===== config.mk =====
export PLATFORM = asap7
export DESIGN_NAME = song_scheduler
export DESIGN_NICKNAME = d
export VERILOG_FILES = /design/src/rtl/song_scheduler.sv
export SDC_FILE = /design/constraint.sdc
export NUM_CORES = 1
export LEC_CHECK = 0
export BUFFER_PORTS_ARGS = -buffer_cell BUFx2_ASAP7_75t_R
export CAP_MARGIN = 20
export CORE_UTILIZATION = 50
export CORNER = BC
export DETAILED_ROUTE_END_ITERATION = 10
export PLACE_DENSITY = 0.78
export SETUP_SLACK_MARGIN = 2.0
export SLEW_MARGIN = 20
export SYNTH_ARGS = -nofsm -noshare
export SYNTH_HDL_FRONTEND = slang
export SYNTH_SLANG_ARGS = --single-unit

===== constraint.sdc =====
# times in ps, capacitances in fF
create_clock -name ext_clk_25m -period 240 [get_ports ext_clk_25m]
set_clock_uncertainty 20 [all_clocks]
set_input_delay 24 -clock ext_clk_25m [delete_from_list [all_inputs] [get_ports ext_clk_25m]]
set_output_delay 24 -clock ext_clk_25m [all_outputs]
set_load 2 [all_outputs]

===== src/rtl/song_scheduler.sv =====
// Song table sequencer: walks music ROM addresses per beat,
// with pause, skip, inter-song gaps and end-of-song play modes.
module song_scheduler #(
    parameter int         NUM_SONGS = 4,
    parameter int         GAP_BEATS = 4,
    parameter logic [9:0] S0_START  = 10'd0,
    parameter logic [9:0] S1_START  = 10'd128,
    parameter logic [9:0] S2_START  = 10'd256,
    parameter logic [9:0] S3_START  = 10'd384,
    parameter logic [9:0] S0_END    = 10'd127,
    parameter logic [9:0] S1_END    = 10'd255,
    parameter logic [9:0] S2_END    = 10'd383,
    parameter logic [9:0] S3_END    = 10'd511
) (
    input  logic       ext_clk_25m,
    input  logic       ext_rst,
    input  logic       beat_tick,
    input  logic       play,
    input  logic       stop,
    input  logic       next,
    input  logic [1:0] song_sel,
    input  logic [1:0] mode,
    output logic [9:0] rom_addr,
    output logic [1:0] cur_song,
    output logic       playing,
    output logic       paused,
    output logic       note_en,
    output logic       song_done
);

    typedef enum logic [1:0] {
        IDLE,
        PLAY,
        PAUSE,
        GAP
    } state_t;

    state_t     state;
    logic [3:0] gap_cnt;
    logic [1:0] sel_c;
    logic [1:0] nxt_song;
    logic       last_song;
    logic       at_end;
    logic       gap_last;

    function automatic logic [9:0] start_of(input logic [1:0] s);
        case (s)
            2'd0:    return S0_START;
            2'd1:    return S1_START;
            2'd2:    return S2_START;
            default: return S3_START;
        endcase
    endfunction

    function automatic logic [9:0] end_of(input logic [1:0] s);
        case (s)
            2'd0:    return S0_END;
            2'd1:    return S1_END;
            2'd2:    return S2_END;
            default: return S3_END;
        endcase
    endfunction

    // Selections beyond the table fall back to the first song
    assign sel_c     = ({1'b0, song_sel} >= 3'(NUM_SONGS)) ? 2'd0 : song_sel;
    assign last_song = (cur_song == 2'(NUM_SONGS - 1));
    assign nxt_song  = last_song ? 2'd0 : cur_song + 2'd1;
    assign at_end    = (rom_addr == end_of(cur_song));
    assign gap_last  = (gap_cnt == 4'(GAP_BEATS - 1));
    assign note_en   = beat_tick & (state == PLAY) & ~ext_rst;

    always_ff @(posedge ext_clk_25m) begin
        if (ext_rst) begin
            state     <= IDLE;
            rom_addr  <= S0_START;
            cur_song  <= 2'd0;
            gap_cnt   <= 4'd0;
            playing   <= 1'b0;
            paused    <= 1'b0;
            song_done <= 1'b0;
        end else begin
            song_done <= 1'b0;
            if (stop) begin
                state    <= IDLE;
                playing  <= 1'b0;
                paused   <= 1'b0;
                gap_cnt  <= 4'd0;
                cur_song <= sel_c;
                rom_addr <= start_of(sel_c);
            end else if (next && state != IDLE) begin
                state    <= PLAY;
                playing  <= 1'b1;
                paused   <= 1'b0;
                gap_cnt  <= 4'd0;
                cur_song <= nxt_song;
                rom_addr <= start_of(nxt_song);
            end else begin
                case (state)
                    IDLE: begin
                        cur_song <= sel_c;
                        rom_addr <= start_of(sel_c);
                        if (play) begin
                            state   <= PLAY;
                            playing <= 1'b1;
                        end
                    end
                    PLAY: begin
                        if (play) begin
                            state   <= PAUSE;
                            playing <= 1'b0;
                            paused  <= 1'b1;
                        end else if (beat_tick) begin
                            if (at_end) begin
                                state     <= GAP;
                                playing   <= 1'b0;
                                song_done <= 1'b1;
                                gap_cnt   <= 4'd0;
                            end else begin
                                rom_addr <= rom_addr + 10'd1;
                            end
                        end
                    end
                    PAUSE: begin
                        if (play) begin
                            state   <= PLAY;
                            playing <= 1'b1;
                            paused  <= 1'b0;
                        end
                    end
                    GAP: begin
                        if (beat_tick) begin
                            if (!gap_last) begin
                                gap_cnt <= gap_cnt + 4'd1;
                            end else begin
                                gap_cnt <= 4'd0;
                                // Mode is only consulted here, at end of gap
                                case (mode)
                                    2'b00: begin
                                        state    <= IDLE;
                                        cur_song <= sel_c;
                                        rom_addr <= start_of(sel_c);
                                    end
                                    2'b01: begin
                                        state    <= PLAY;
                                        playing  <= 1'b1;
                                        rom_addr <= start_of(cur_song);
                                    end
                                    2'b10: begin
                                        if (last_song) begin
                                            state    <= IDLE;
                                            cur_song <= sel_c;
                                            rom_addr <= start_of(sel_c);
                                        end else begin
                                            state    <= PLAY;
                                            playing  <= 1'b1;
                                            cur_song <= nxt_song;
                                            rom_addr <= start_of(nxt_song);
                                        end
                                    end
                                    default: begin
                                        state    <= PLAY;
                                        playing  <= 1'b1;
                                        cur_song <= nxt_song;
                                        rom_addr <= start_of(nxt_song);
                                    end
                                endcase
                            end
                        end
                    end
                    default: state <= IDLE;
                endcase
            end
        end
    end

endmodule


==> run_results.csv, run 1 <==
group,metric,value,unit
outcome,outcome,"finished clean",
final_layout,syn_to_final_growth,18.85,%
yosys,synth_top_cell_by_area,"DFFHQNx1",
worst_setup_path,path_max_fanout,12,
timing,tightest_slew,41.18,ps
detailed_routing,num_vias,1968,
clocking,cts_tree,"done",
yosys,yosys.area.top_type_share,0.2538,
floorplan,io_pins,26,
detailed_routing,drtAntennaViolNets,0,
power,p_leak,19.14,nW
clocking,clkTransAtPathRegs,29,ps
detailed_routing,drc_errors,0,
final_layout,finalNetCount,262,
power,ir_drop,2509,µV
power,power_density,10850,mW/mm²
run,max_cap_violations,0,
floorplan,start_util,0.5172,
yosys,ys_types,33,
yosys,synth_comb_area_leader,"compound AO/OA/AOI/OAI gates",
floorplan,num_rows,25,
clocking,clock_path_buffers,2,
global_routing,grt_overflow,0,
timing,post-route-period-util,0.9577,
yosys,avgSynthCellArea,0.1149,µm²
floorplan,fp.coreArea,46.66,µm²
clocking,cts_root_buffer,"BUFx2",
timing,hold_viol,0,
worst_setup_path,start_kind,"register",
detailed_routing,viasPerCell,6.538,
detailed_routing,drtIter0Drc,47,
placed_design,gp_congestion,0.4859,
placed_design,port_buffers,25,
yosys,synth-xor-area-share,0.04048,
detailed_routing,dr.pass1.iters,2,
floorplan,fp.dieArea,80.03,µm²
timing,min_period,229.8,ps
final_layout,drive_gt1_frac,0.4343,
global_routing,grt_first_pass_wirelength,755,µm
global_routing,grt_max_degree,14,
timing,slew_headroom,0.8713,
yosys,yosysMostFrequentCell,"INVx1",
final_layout,diodes,0,
clocking,clkLatencyLatePin,36,ps
worst_setup_path,critPathArrivalTime,236,ps
yosys,ys_ff_latch,21,
yosys,syn_inst,210,
yosys,synth_compound_area_frac,0.3420,
placed_design,dpl.hpwl,365,µm
timing,max_freq,4.351,GHz
yosys,synthTopCellsByCount,"30 x INVx1, 21 x DFFHQNx1, 18 x OA21x2",
yosys,ys_async_sr_fraction,0,
timing,final_max_slew_viol_count,0,
timing,setup_violations,0,
timing,grt_setup_unrepaired,"no",
worst_setup_path,cp-end-kind,"register",
yosys,synth_fp_nets,220,
hold_path,worstHoldPathType,"input pin to register",
yosys,synthTopCellsByArea,"DFFHQNx1 25%, OA21x2 7.6%, AO21x1 6.2%",
yosys,synthAdderAreaFrac,0,
clocking,clkSinkCount,21,
yosys,seq_area_frac_synth,0.2538,
yosys,ys.flop_type,"DFFHQNx1",
worst_setup_path,cp_cell_sequence,"OR2x2, AO21x1, OAI21x1, AO211x2, AOI21x1, BUFx2, AOI221x1",
floorplan,die_y,8.946,µm
global_routing,grtUsageTotal,0.07253,
yosys,synth-simple-area-share,0.2568,
detailed_routing,wire_per_inst,1.545,µm
worst_setup_path,max_stage_delay,48,ps
worst_setup_path,path_class,"register to register",
clocking,htreeDepth,1,
worst_setup_path,required,246,ps
timing,tns,0,ps
global_routing,grt_pass1_vias,1775,
yosys,netlist_area,24.13,µm²
yosys,yosys_warnings,1,
floorplan,fp.dieW,8.946,µm
worst_setup_path,crit_slowest_cell,"DFFHQNx1",
clocking,numCtsBuffers,3,
final_layout,utilization,0.6147,
detailed_routing,wl,465,µm
[state kept, by name (all words and copies together) (netlist names)]
name       cells
cur_song       2
gap_cnt        4
paused         1
playing        1
rom_addr      10
song_done      1
state          2
[cell usage in the layout (no fill, tap or decap), drive strengths merged, types with 11 or more instances in the layout]
| cell type | netlist | layout |
|---|---|---|
| BUF | 12 | 53 |
| INV | 30 | 30 |
| DFFHQN | 21 | 21 |
| OA21 | 18 | 18 |
| AO21 | 17 | 17 |
| NOR2 | 17 | 17 |
| AND3 | 16 | 16 |
| OA211 | 12 | 12 |
| OR3 | 11 | 11 |
[cell families (layout without fill, tap and decap cells)]
family,after synthesis,count (layout)
AOI/OAI and AO/OA,72,72
and+or+nand+nor,69,69
buffers and inverters,42,83
DFF,21,21
xor gates and xnor gates,6,6
[worst max-delay path, delay by kind of cell, from the launching register on]
kind | cells | cell delay [ps]
buf+inv | 1 | 15
flops | 1 | 48
simple gates | 1 | 30
compound gates | 5 | 104
[metrics by stage]
stage / hold slack [ps] / total power, mW / std cells / cell area, µm² / setup WS [ps]
global route: 0.8586 / 0.3179 / 301 / 28.68 / 1.542
global placement: 20.57 / 0.2219 / 287 / 27.37 / 9.479
detailed placement: 20.61 / 0.2224 / 287 / 27.37 / 8.867
CTS: 0.6745 / 0.3087 / 296 / 28.18 / 6.684
finish: 0.4316 / 0.3111 / 301 / 28.68 / 10.16
floorplan: 11.89 / 0.2090 / 210 / 24.13 / 5.158
[power breakdown]
part	switching, mW	total [mW]	internal (mW)
clock network	0.0446	0.0900	0.0454
logic	0.0421	0.0833	0.0413
registers	0.00271	0.138	0.135
total	0.0894	0.311	0.222
[worst paths after layout]
| kind | from | end | slack (ps) | depth (start not counted) |
|---|---|---|---|---|
| worst max-delay path | state[0] | rom_addr[8] | 10 | 7 |
| worst max register to register | state[0] | rom_addr[8] | 10 | 7 |
| worst min register to register | playing | playing | 25 | 1 |
| worst min-delay path | play | paused | 0.4 | 4 |
[per-layer routing]
| metal | routed length [µm] | part of all wire | vias to the layer above | global-route usage |
|---|---|---|---|---|
| M3 | 242 | 0.52 | 118 | 0.1546 |
| M2 | 166 | 0.36 | 1024 | 0.1582 |
| M1 | - | - | 810 | - |
| M6 | 0 | 0 | 0 | 0 |
| M4 | 40 | 0.086 | 16 | 0.01417 |
| M5 | 15 | 0.032 | 0 | 0.02198 |
| M7 | 0 | 0 | - | 0 |
[layout make-up]
| class | count | area, µm² |
|---|---|---|
| clock buffers | 4 | 0.4520 |
| repair buffers | 49 | 3.907 |
| well taps | 50 | 1.458 |
| fillers | 262 | 17.98 |
| inverters | 30 | 1.312 |
| multi-input cells | 147 | 15.43 |
| flip-flops and latches | 21 | 6.124 |
[what timing repair did]
| action | CTS | global route |
|---|---|---|
| gates resized for setup | 0 | 0 |
| setup buffers | 0 | 5 |
| hold endpoints to repair | 4 | 0 |
| hold buffers | 5 | 0 |
| setup endpoints to repair | 0 | 2 |
Power figures use the tool's default switching activity.
==> run 2, diff against run 1 <==
--- a/config.mk
+++ b/config.mk
@@ -7,10 +7,12 @@
 export LEC_CHECK = 0
 export BUFFER_PORTS_ARGS = -buffer_cell BUFx2_ASAP7_75t_R
 export CAP_MARGIN = 20
-export CORE_UTILIZATION = 50
+export CELL_PAD_IN_SITES_DETAIL_PLACEMENT = 1
+export CELL_PAD_IN_SITES_GLOBAL_PLACEMENT = 1
+export CORE_UTILIZATION = 40
 export CORNER = BC
 export DETAILED_ROUTE_END_ITERATION = 10
-export PLACE_DENSITY = 0.78
+export PLACE_DENSITY = 0.8
 export SETUP_SLACK_MARGIN = 2.0
 export SLEW_MARGIN = 20
 export SYNTH_ARGS = -nofsm -noshare
==> run 2 against run 1 <==
First-iteration DRC count down 36%. Critical path depth unchanged. Combinational power down 0.5%. Largest power group unchanged. Highest routed layer unchanged.
==> run_results.csv, run 2 (same netlist as run 1, synthesis figures left out) <==
group,metric,value,unit
outcome,outcome,"finished clean",
floorplan,fp.dieArea,95.37,µm²
worst_setup_path,path_class,"register to register",
clocking,cts_resized,0,
detailed_routing,wl,505,µm
global_routing,grt_overflow,0,
placed_design,port_buffers,25,
final_layout,largest_reg_flops,10,
final_layout,drive_gt1_frac,0.4274,
detailed_routing,wire_per_inst,1.661,µm
clocking,cts_root_buffer,"BUFx2",
detailed_routing,drc_errors,0,
detailed_routing,viasPerCell,6.431,
final_layout,regMostFlops,"rom_addr",
global_routing,grtUsageTotal,0.06747,
placed_design,dp_slack,0.5591,ps
timing,final_max_slew_viol_count,0,
detailed_routing,drtIter0Drc,30,
floorplan,num_rows,28,
clocking,numCtsBuffers,3,
final_layout,largestRegisters,"rom_addr x10, gap_cnt x4",
final_layout,diodes,0,
worst_setup_path,required,247,ps
detailed_routing,drtAntennaViolNets,0,
placed_design,dpl.hpwl,409.5,µm
worst_setup_path,cp-end-kind,"register",
clocking,clkSinkCount,21,
clocking,cts_tree,"done",
timing,max_freq,4.300,GHz
floorplan,fp.dieW,9.766,µm
detailed_routing,dr.pass1.iters,4,
timing,grt_setup_unrepaired,"no",
power,ir_drop,2284,µV
timing,tns,0,ps
floorplan,start_util,0.4133,
final_layout,finalNetCount,259,
global_routing,grt_first_pass_wirelength,869,µm
clocking,clkTransAtPathRegs,28,ps
timing,hold_viol,0,
run,max_cap_violations,0,
clocking,htreeDepth,1,
timing,setup_violations,0,
clocking,clkLatencyLatePin,36,ps
worst_setup_path,critPathArrivalTime,239,ps
timing,min_period,232.6,ps
placed_design,gp_congestion,0.5105,
worst_setup_path,start_kind,"register",
floorplan,fp.coreArea,58.38,µm²
detailed_routing,num_vias,1955,
final_layout,utilization,0.4863,
final_layout,final_cell_mix,"33 x BUFx2, 30 x INVx1, 21 x DFFHQNx1",
timing,setup_ws,7.419,ps
clocking,clock_path_buffers,2,
global_routing,grt_max_degree,14,
final_layout,layout_commonest_cell,"BUFx2",
timing,tightest_slew,44.27,ps
timing,post-route-period-util,0.9691,
timing,slew_headroom,0.8617,
global_routing,grt_pass1_vias,1988,
power,p_leak,18.57,nW
worst_setup_path,path_max_fanout,5,
final_layout,syn_to_final_growth,17.64,%
power,power_density,10070,mW/mm²
floorplan,die_y,9.766,µm
floorplan,io_pins,26,
hold_path,worstHoldPathType,"input pin to register",
run 2: cell count changes in the layout (fill, tap and decap cells not counted), sizes merged:
cell,delta
BUF,-3
run 2: cell type report:
type / count / area [µm²]
fillers: 443 / 29.99
multi-input cells: 147 / 15.43
flip-flops and latches: 21 / 6.124
repair buffers: 46 / 3.601
well taps: 56 / 1.633
inverters: 30 / 1.312
clock buffers: 4 / 0.2916
run 2: critical path, stage by stage (launching register included):
cell	delay, ps
DFFHQNx1	50
OR4x2	39
BUFx3	19
OR3x1	25
XNOR2x2	20
OA21x2	16
AO221x1	21
AOI221x1	12
run 2: worst paths after layout:
| kind | from | end | slack (ps) | cells past startpoint |
|---|---|---|---|---|
| max | rom_addr[1] | rom_addr[8] | 7 | 7 |
| min | play | paused | 3 | 4 |
| max reg2reg | rom_addr[1] | rom_addr[8] | 7 | 7 |
| min reg2reg | playing | playing | 23 | 1 |
run 2: metal layers:
layer	global-route usage	wire length, µm	vias to the layer above
M7	0	0	-
M2	0.1466	207	1060
M1	-	-	804
M4	0.01307	27	16
M3	0.1401	251	75
M6	0	0	0
M5	0.02639	19	0
run 2: metrics by stage:
stage	power (mW)	instances	hold slack (ps)	cell area (µm²)
floorplan	0.2090	210	11.89	24.13
global placement	0.2232	294	20.99	27.63
detailed placement	0.2241	294	21.53	27.63
CTS	0.2866	304	1.997	28.39
global route	0.2948	304	1.393	28.39
finish	0.2859	304	2.821	28.39
run 2: where the power goes:
group | internal, mW | switching (mW) | leakage [nW]
clock network | 0.0224 | 0.0428 | 0.174
logic | 0.0404 | 0.0424 | 15.0
registers | 0.135 | 0.00282 | 3.44
total | 0.198 | 0.0880 | 18.6
run 2: timing repair:
item                                    in CTS  in global routing
endpoints found under the setup margin       1                  0
hold endpoints to repair                     4                  0
hold buffers                                 4                  0
setup buffers                                2                  0
==> run 3, diff against run 2 <==
--- a/config.mk
+++ b/config.mk
@@ -9,10 +9,11 @@
 export CAP_MARGIN = 20
 export CELL_PAD_IN_SITES_DETAIL_PLACEMENT = 1
 export CELL_PAD_IN_SITES_GLOBAL_PLACEMENT = 1
-export CORE_UTILIZATION = 40
+export CORE_UTILIZATION = 41
 export CORNER = BC
+export CTS_BUF_LIST = BUFx8_ASAP7_75t_R
 export DETAILED_ROUTE_END_ITERATION = 10
-export PLACE_DENSITY = 0.8
+export PLACE_DENSITY = 0.82
 export SETUP_SLACK_MARGIN = 2.0
 export SLEW_MARGIN = 20
 export SYNTH_ARGS = -nofsm -noshare
==> run 3 against run 2 <==
The flow now finishes with violations (negative hold slack). Final cell count down 0.33%. Via count down 0.41%. Register-to-register slack improved by 2 ps. Total power increased by 13%. Die area decreased by 1.9%. Fmax rose by 0.81%. Largest power group unchanged. Sequential power about the same. Sequential share of layout area decreased by 0.15 points. Design area up 0.72%. Clock power is 56% higher. First-iteration DRC count grew 70%. Critical path type unchanged. Critical path depth stayed put.
==> run_results.csv, run 3 (same netlist as run 1, synthesis figures left out) <==
group,metric,value,unit
outcome,outcome,"complete, but fails checks",
outcome,violations,"negative hold slack",
worst_setup_path,required,243,ps
global_routing,grtUsageTotal,0.07085,
power,p_leak,18.83,nW
power,ir_drop,2799,µV
worst_setup_path,r2r-end,"rom_addr[8]",
clocking,cts_tree,"done",
detailed_routing,dr.pass1.iters,4,
final_layout,drive_gt1_frac,0.4211,
detailed_routing,drtAntennaViolNets,0,
final_layout,final_cell_mix,"31 x INVx1, 28 x BUFx2, 21 x DFFHQNx1",
power,clkPwrFrac,0.315,
worst_setup_path,cpLargestDelayFamily,"simple AND/OR/NAND/NOR gates",
power,p_sw,0.08861,mW
floorplan,fp.dieArea,93.53,µm²
detailed_routing,drc_errors,0,
worst_setup_path,r2r_slack,9,ps
hold_path,hp-start,"next",
timing,slew_headroom,0.8626,
worst_setup_path,start_kind,"register",
detailed_routing,wl,502,µm
final_layout,layout_commonest_cell,"INVx1",
timing,setup_violations,0,
final_layout,diodes,0,
worst_setup_path,critPathArrivalTime,234,ps
floorplan,io_pins,26,
run,max_cap_violations,0,
timing,worst_hold_slack,-0.1720,ps
placed_design,gp_congestion,0.5181,
power,seq_power_share,0.430,
final_layout,regMostFlops,"rom_addr",
clocking,clock_path_buffers,2,
hold_path,min_path_cells,3,
timing,final_max_slew_viol_count,0,
timing,max_freq,4.334,GHz
placed_design,dpl.hpwl,402.8,µm
power,power_density,11280,mW/mm²
worst_setup_path,path_class,"register to register",
worst_setup_path,crit_slowest_cell,"DFFHQNx1",
final_layout,largest_reg_flops,10,
final_layout,finalInstanceArea,28.59,µm²
hold_path,worstHoldPathType,"input pin to register",
worst_setup_path,reg2regPathDepth,7,
worst_setup_path,cp_num_buf_inv,1,
final_layout,syn_to_final_growth,18.49,%
final_layout,finalNetCount,258,
floorplan,num_rows,28,
power,combPwrFrac,0.255,
floorplan,start_util,0.4192,
floorplan,fp.coreArea,57.56,µm²
hold_path,hold_end,"playing",
timing,tns,0,ps
clocking,htreeDepth,1,
worst_setup_path,max_stage_delay,47,ps
detailed_routing,drtIter0Drc,51,
global_routing,grt_pass1_vias,1940,
placed_design,port_buffers,25,
global_routing,grt_max_degree,14,
timing,tightest_slew,43.98,ps
final_layout,largestRegisters,"rom_addr x10, gap_cnt x4",
power,total_power,0.3227,mW
timing,grt_setup_unrepaired,"no",
placed_design,place_area,27.63,µm²
timing,post-route-period-util,0.9613,
worst_setup_path,path_max_fanout,5,
clocking,clkLatencyLatePin,35,ps
detailed_routing,viasPerCell,6.426,
worst_setup_path,cp-end-kind,"register",
timing,min_period,230.7,ps
clocking,cts_resized,0,
floorplan,die_y,9.671,µm
worst_setup_path,r2r-start,"rom_addr[1]",
power,sw_frac_of_total,0.2746,
clocking,cts_root_buffer,"BUFx8",
detailed_routing,num_vias,1947,
timing,hold_viol,1,
global_routing,grt_first_pass_wirelength,838,µm
clocking,clkSinkCount,21,
detailed_routing,wire_per_inst,1.657,µm
power,p_int,0.2340,mW
clocking,numCtsBuffers,3,
clocking,clkTransAtPathRegs,12,ps
worst_setup_path,cp_cell_sequence,"OR4x2, BUFx3, OR3x1, XNOR2x2, OA21x2, AO221x1, AOI221x1",
floorplan,fp.dieW,9.671,µm
global_routing,grt_overflow,0,
## run 3: cell count changes in the layout (fill, tap and decap cells not counted), sizes merged
cell / previous run / this run
INV: 30 / 31
BUF: 50 / 48
## run 3: worst reg2reg max path, delay by kind of cell, from the launching register on
| kind | cells | stage delay [ps] |
|---|---|---|
| buffers and inverters | 1 | 19 |
| flip-flops | 1 | 47 |
| AO/OA/AOI/OAI | 3 | 49 |
| XOR/XNOR | 1 | 20 |
| AND/OR/NAND/NOR | 2 | 65 |
## run 3: area by class of cell
| class | count | area [µm²] |
|---|---|---|
| fillers | 423 | 28.97 |
| well taps | 56 | 1.633 |
| multi-input cells | 147 | 15.43 |
| clock buffers | 3 | 0.5249 |
| flip-flops and latches | 21 | 6.124 |
| clock inverters | 1 | 0.04374 |
| repair buffers | 45 | 3.528 |
| inverters | 30 | 1.312 |
## run 3: repair_timing
action / 4_1_cts / 5_1_grt
setup buffers: 2 / 0
hold endpoints to repair: 3 / 0
setup endpoints to repair: 1 / 0
hold buffers: 3 / 0
## run 3: power groups by stage
stage	Sequential, mW	Combinational, mW	Clock, mW
after floorplan	0.143	0.0659	0
after CTS	0.139	0.0825	0.103
final	0.139	0.0821	0.102
after global placement	0.143	0.0801	0
after detailed placement	0.143	0.0807	0
after global routing	0.139	0.0861	0.107
## run 3: stage by stage
step / util / setup WS, ps / cells
after global routing: 0.4967 / 3.618 / 303
after CTS: 0.4967 / 8.354 / 303
final: 0.4967 / 9.279 / 303
after global placement: 0.4800 / 5.368 / 294
after floorplan: - / 5.158 / 210
after detailed placement: 0.4800 / 0.4040 / 294
## run 3: worst max-delay path by stage
stage / slack, ps / end / depth (start not counted) / startpoint
floorplan: 5 / rom_addr[7] / 6 / rom_addr[0]
global placement: 5 / rom_addr[7] / 6 / rom_addr[1]
detailed placement: 0.4 / rom_addr[7] / 6 / rom_addr[1]
CTS: 8 / rom_addr[8] / 7 / rom_addr[1]
global route: 4 / rom_addr[8] / 7 / rom_addr[1]
finish: 9 / rom_addr[8] / 7 / rom_addr[1]
## run 3: layer usage
metal  vias to the layer above  share of wire  wire length, µm  global-route usage
M5                           0          0.036               18             0.02318
M4                          16          0.064               32             0.01587
M2                        1047           0.39              198              0.1559
M1                         802              -                -                   -
M6                           0              0                0                   0
M7                           -              0                0                   0
M3                          82           0.50              252              0.1469
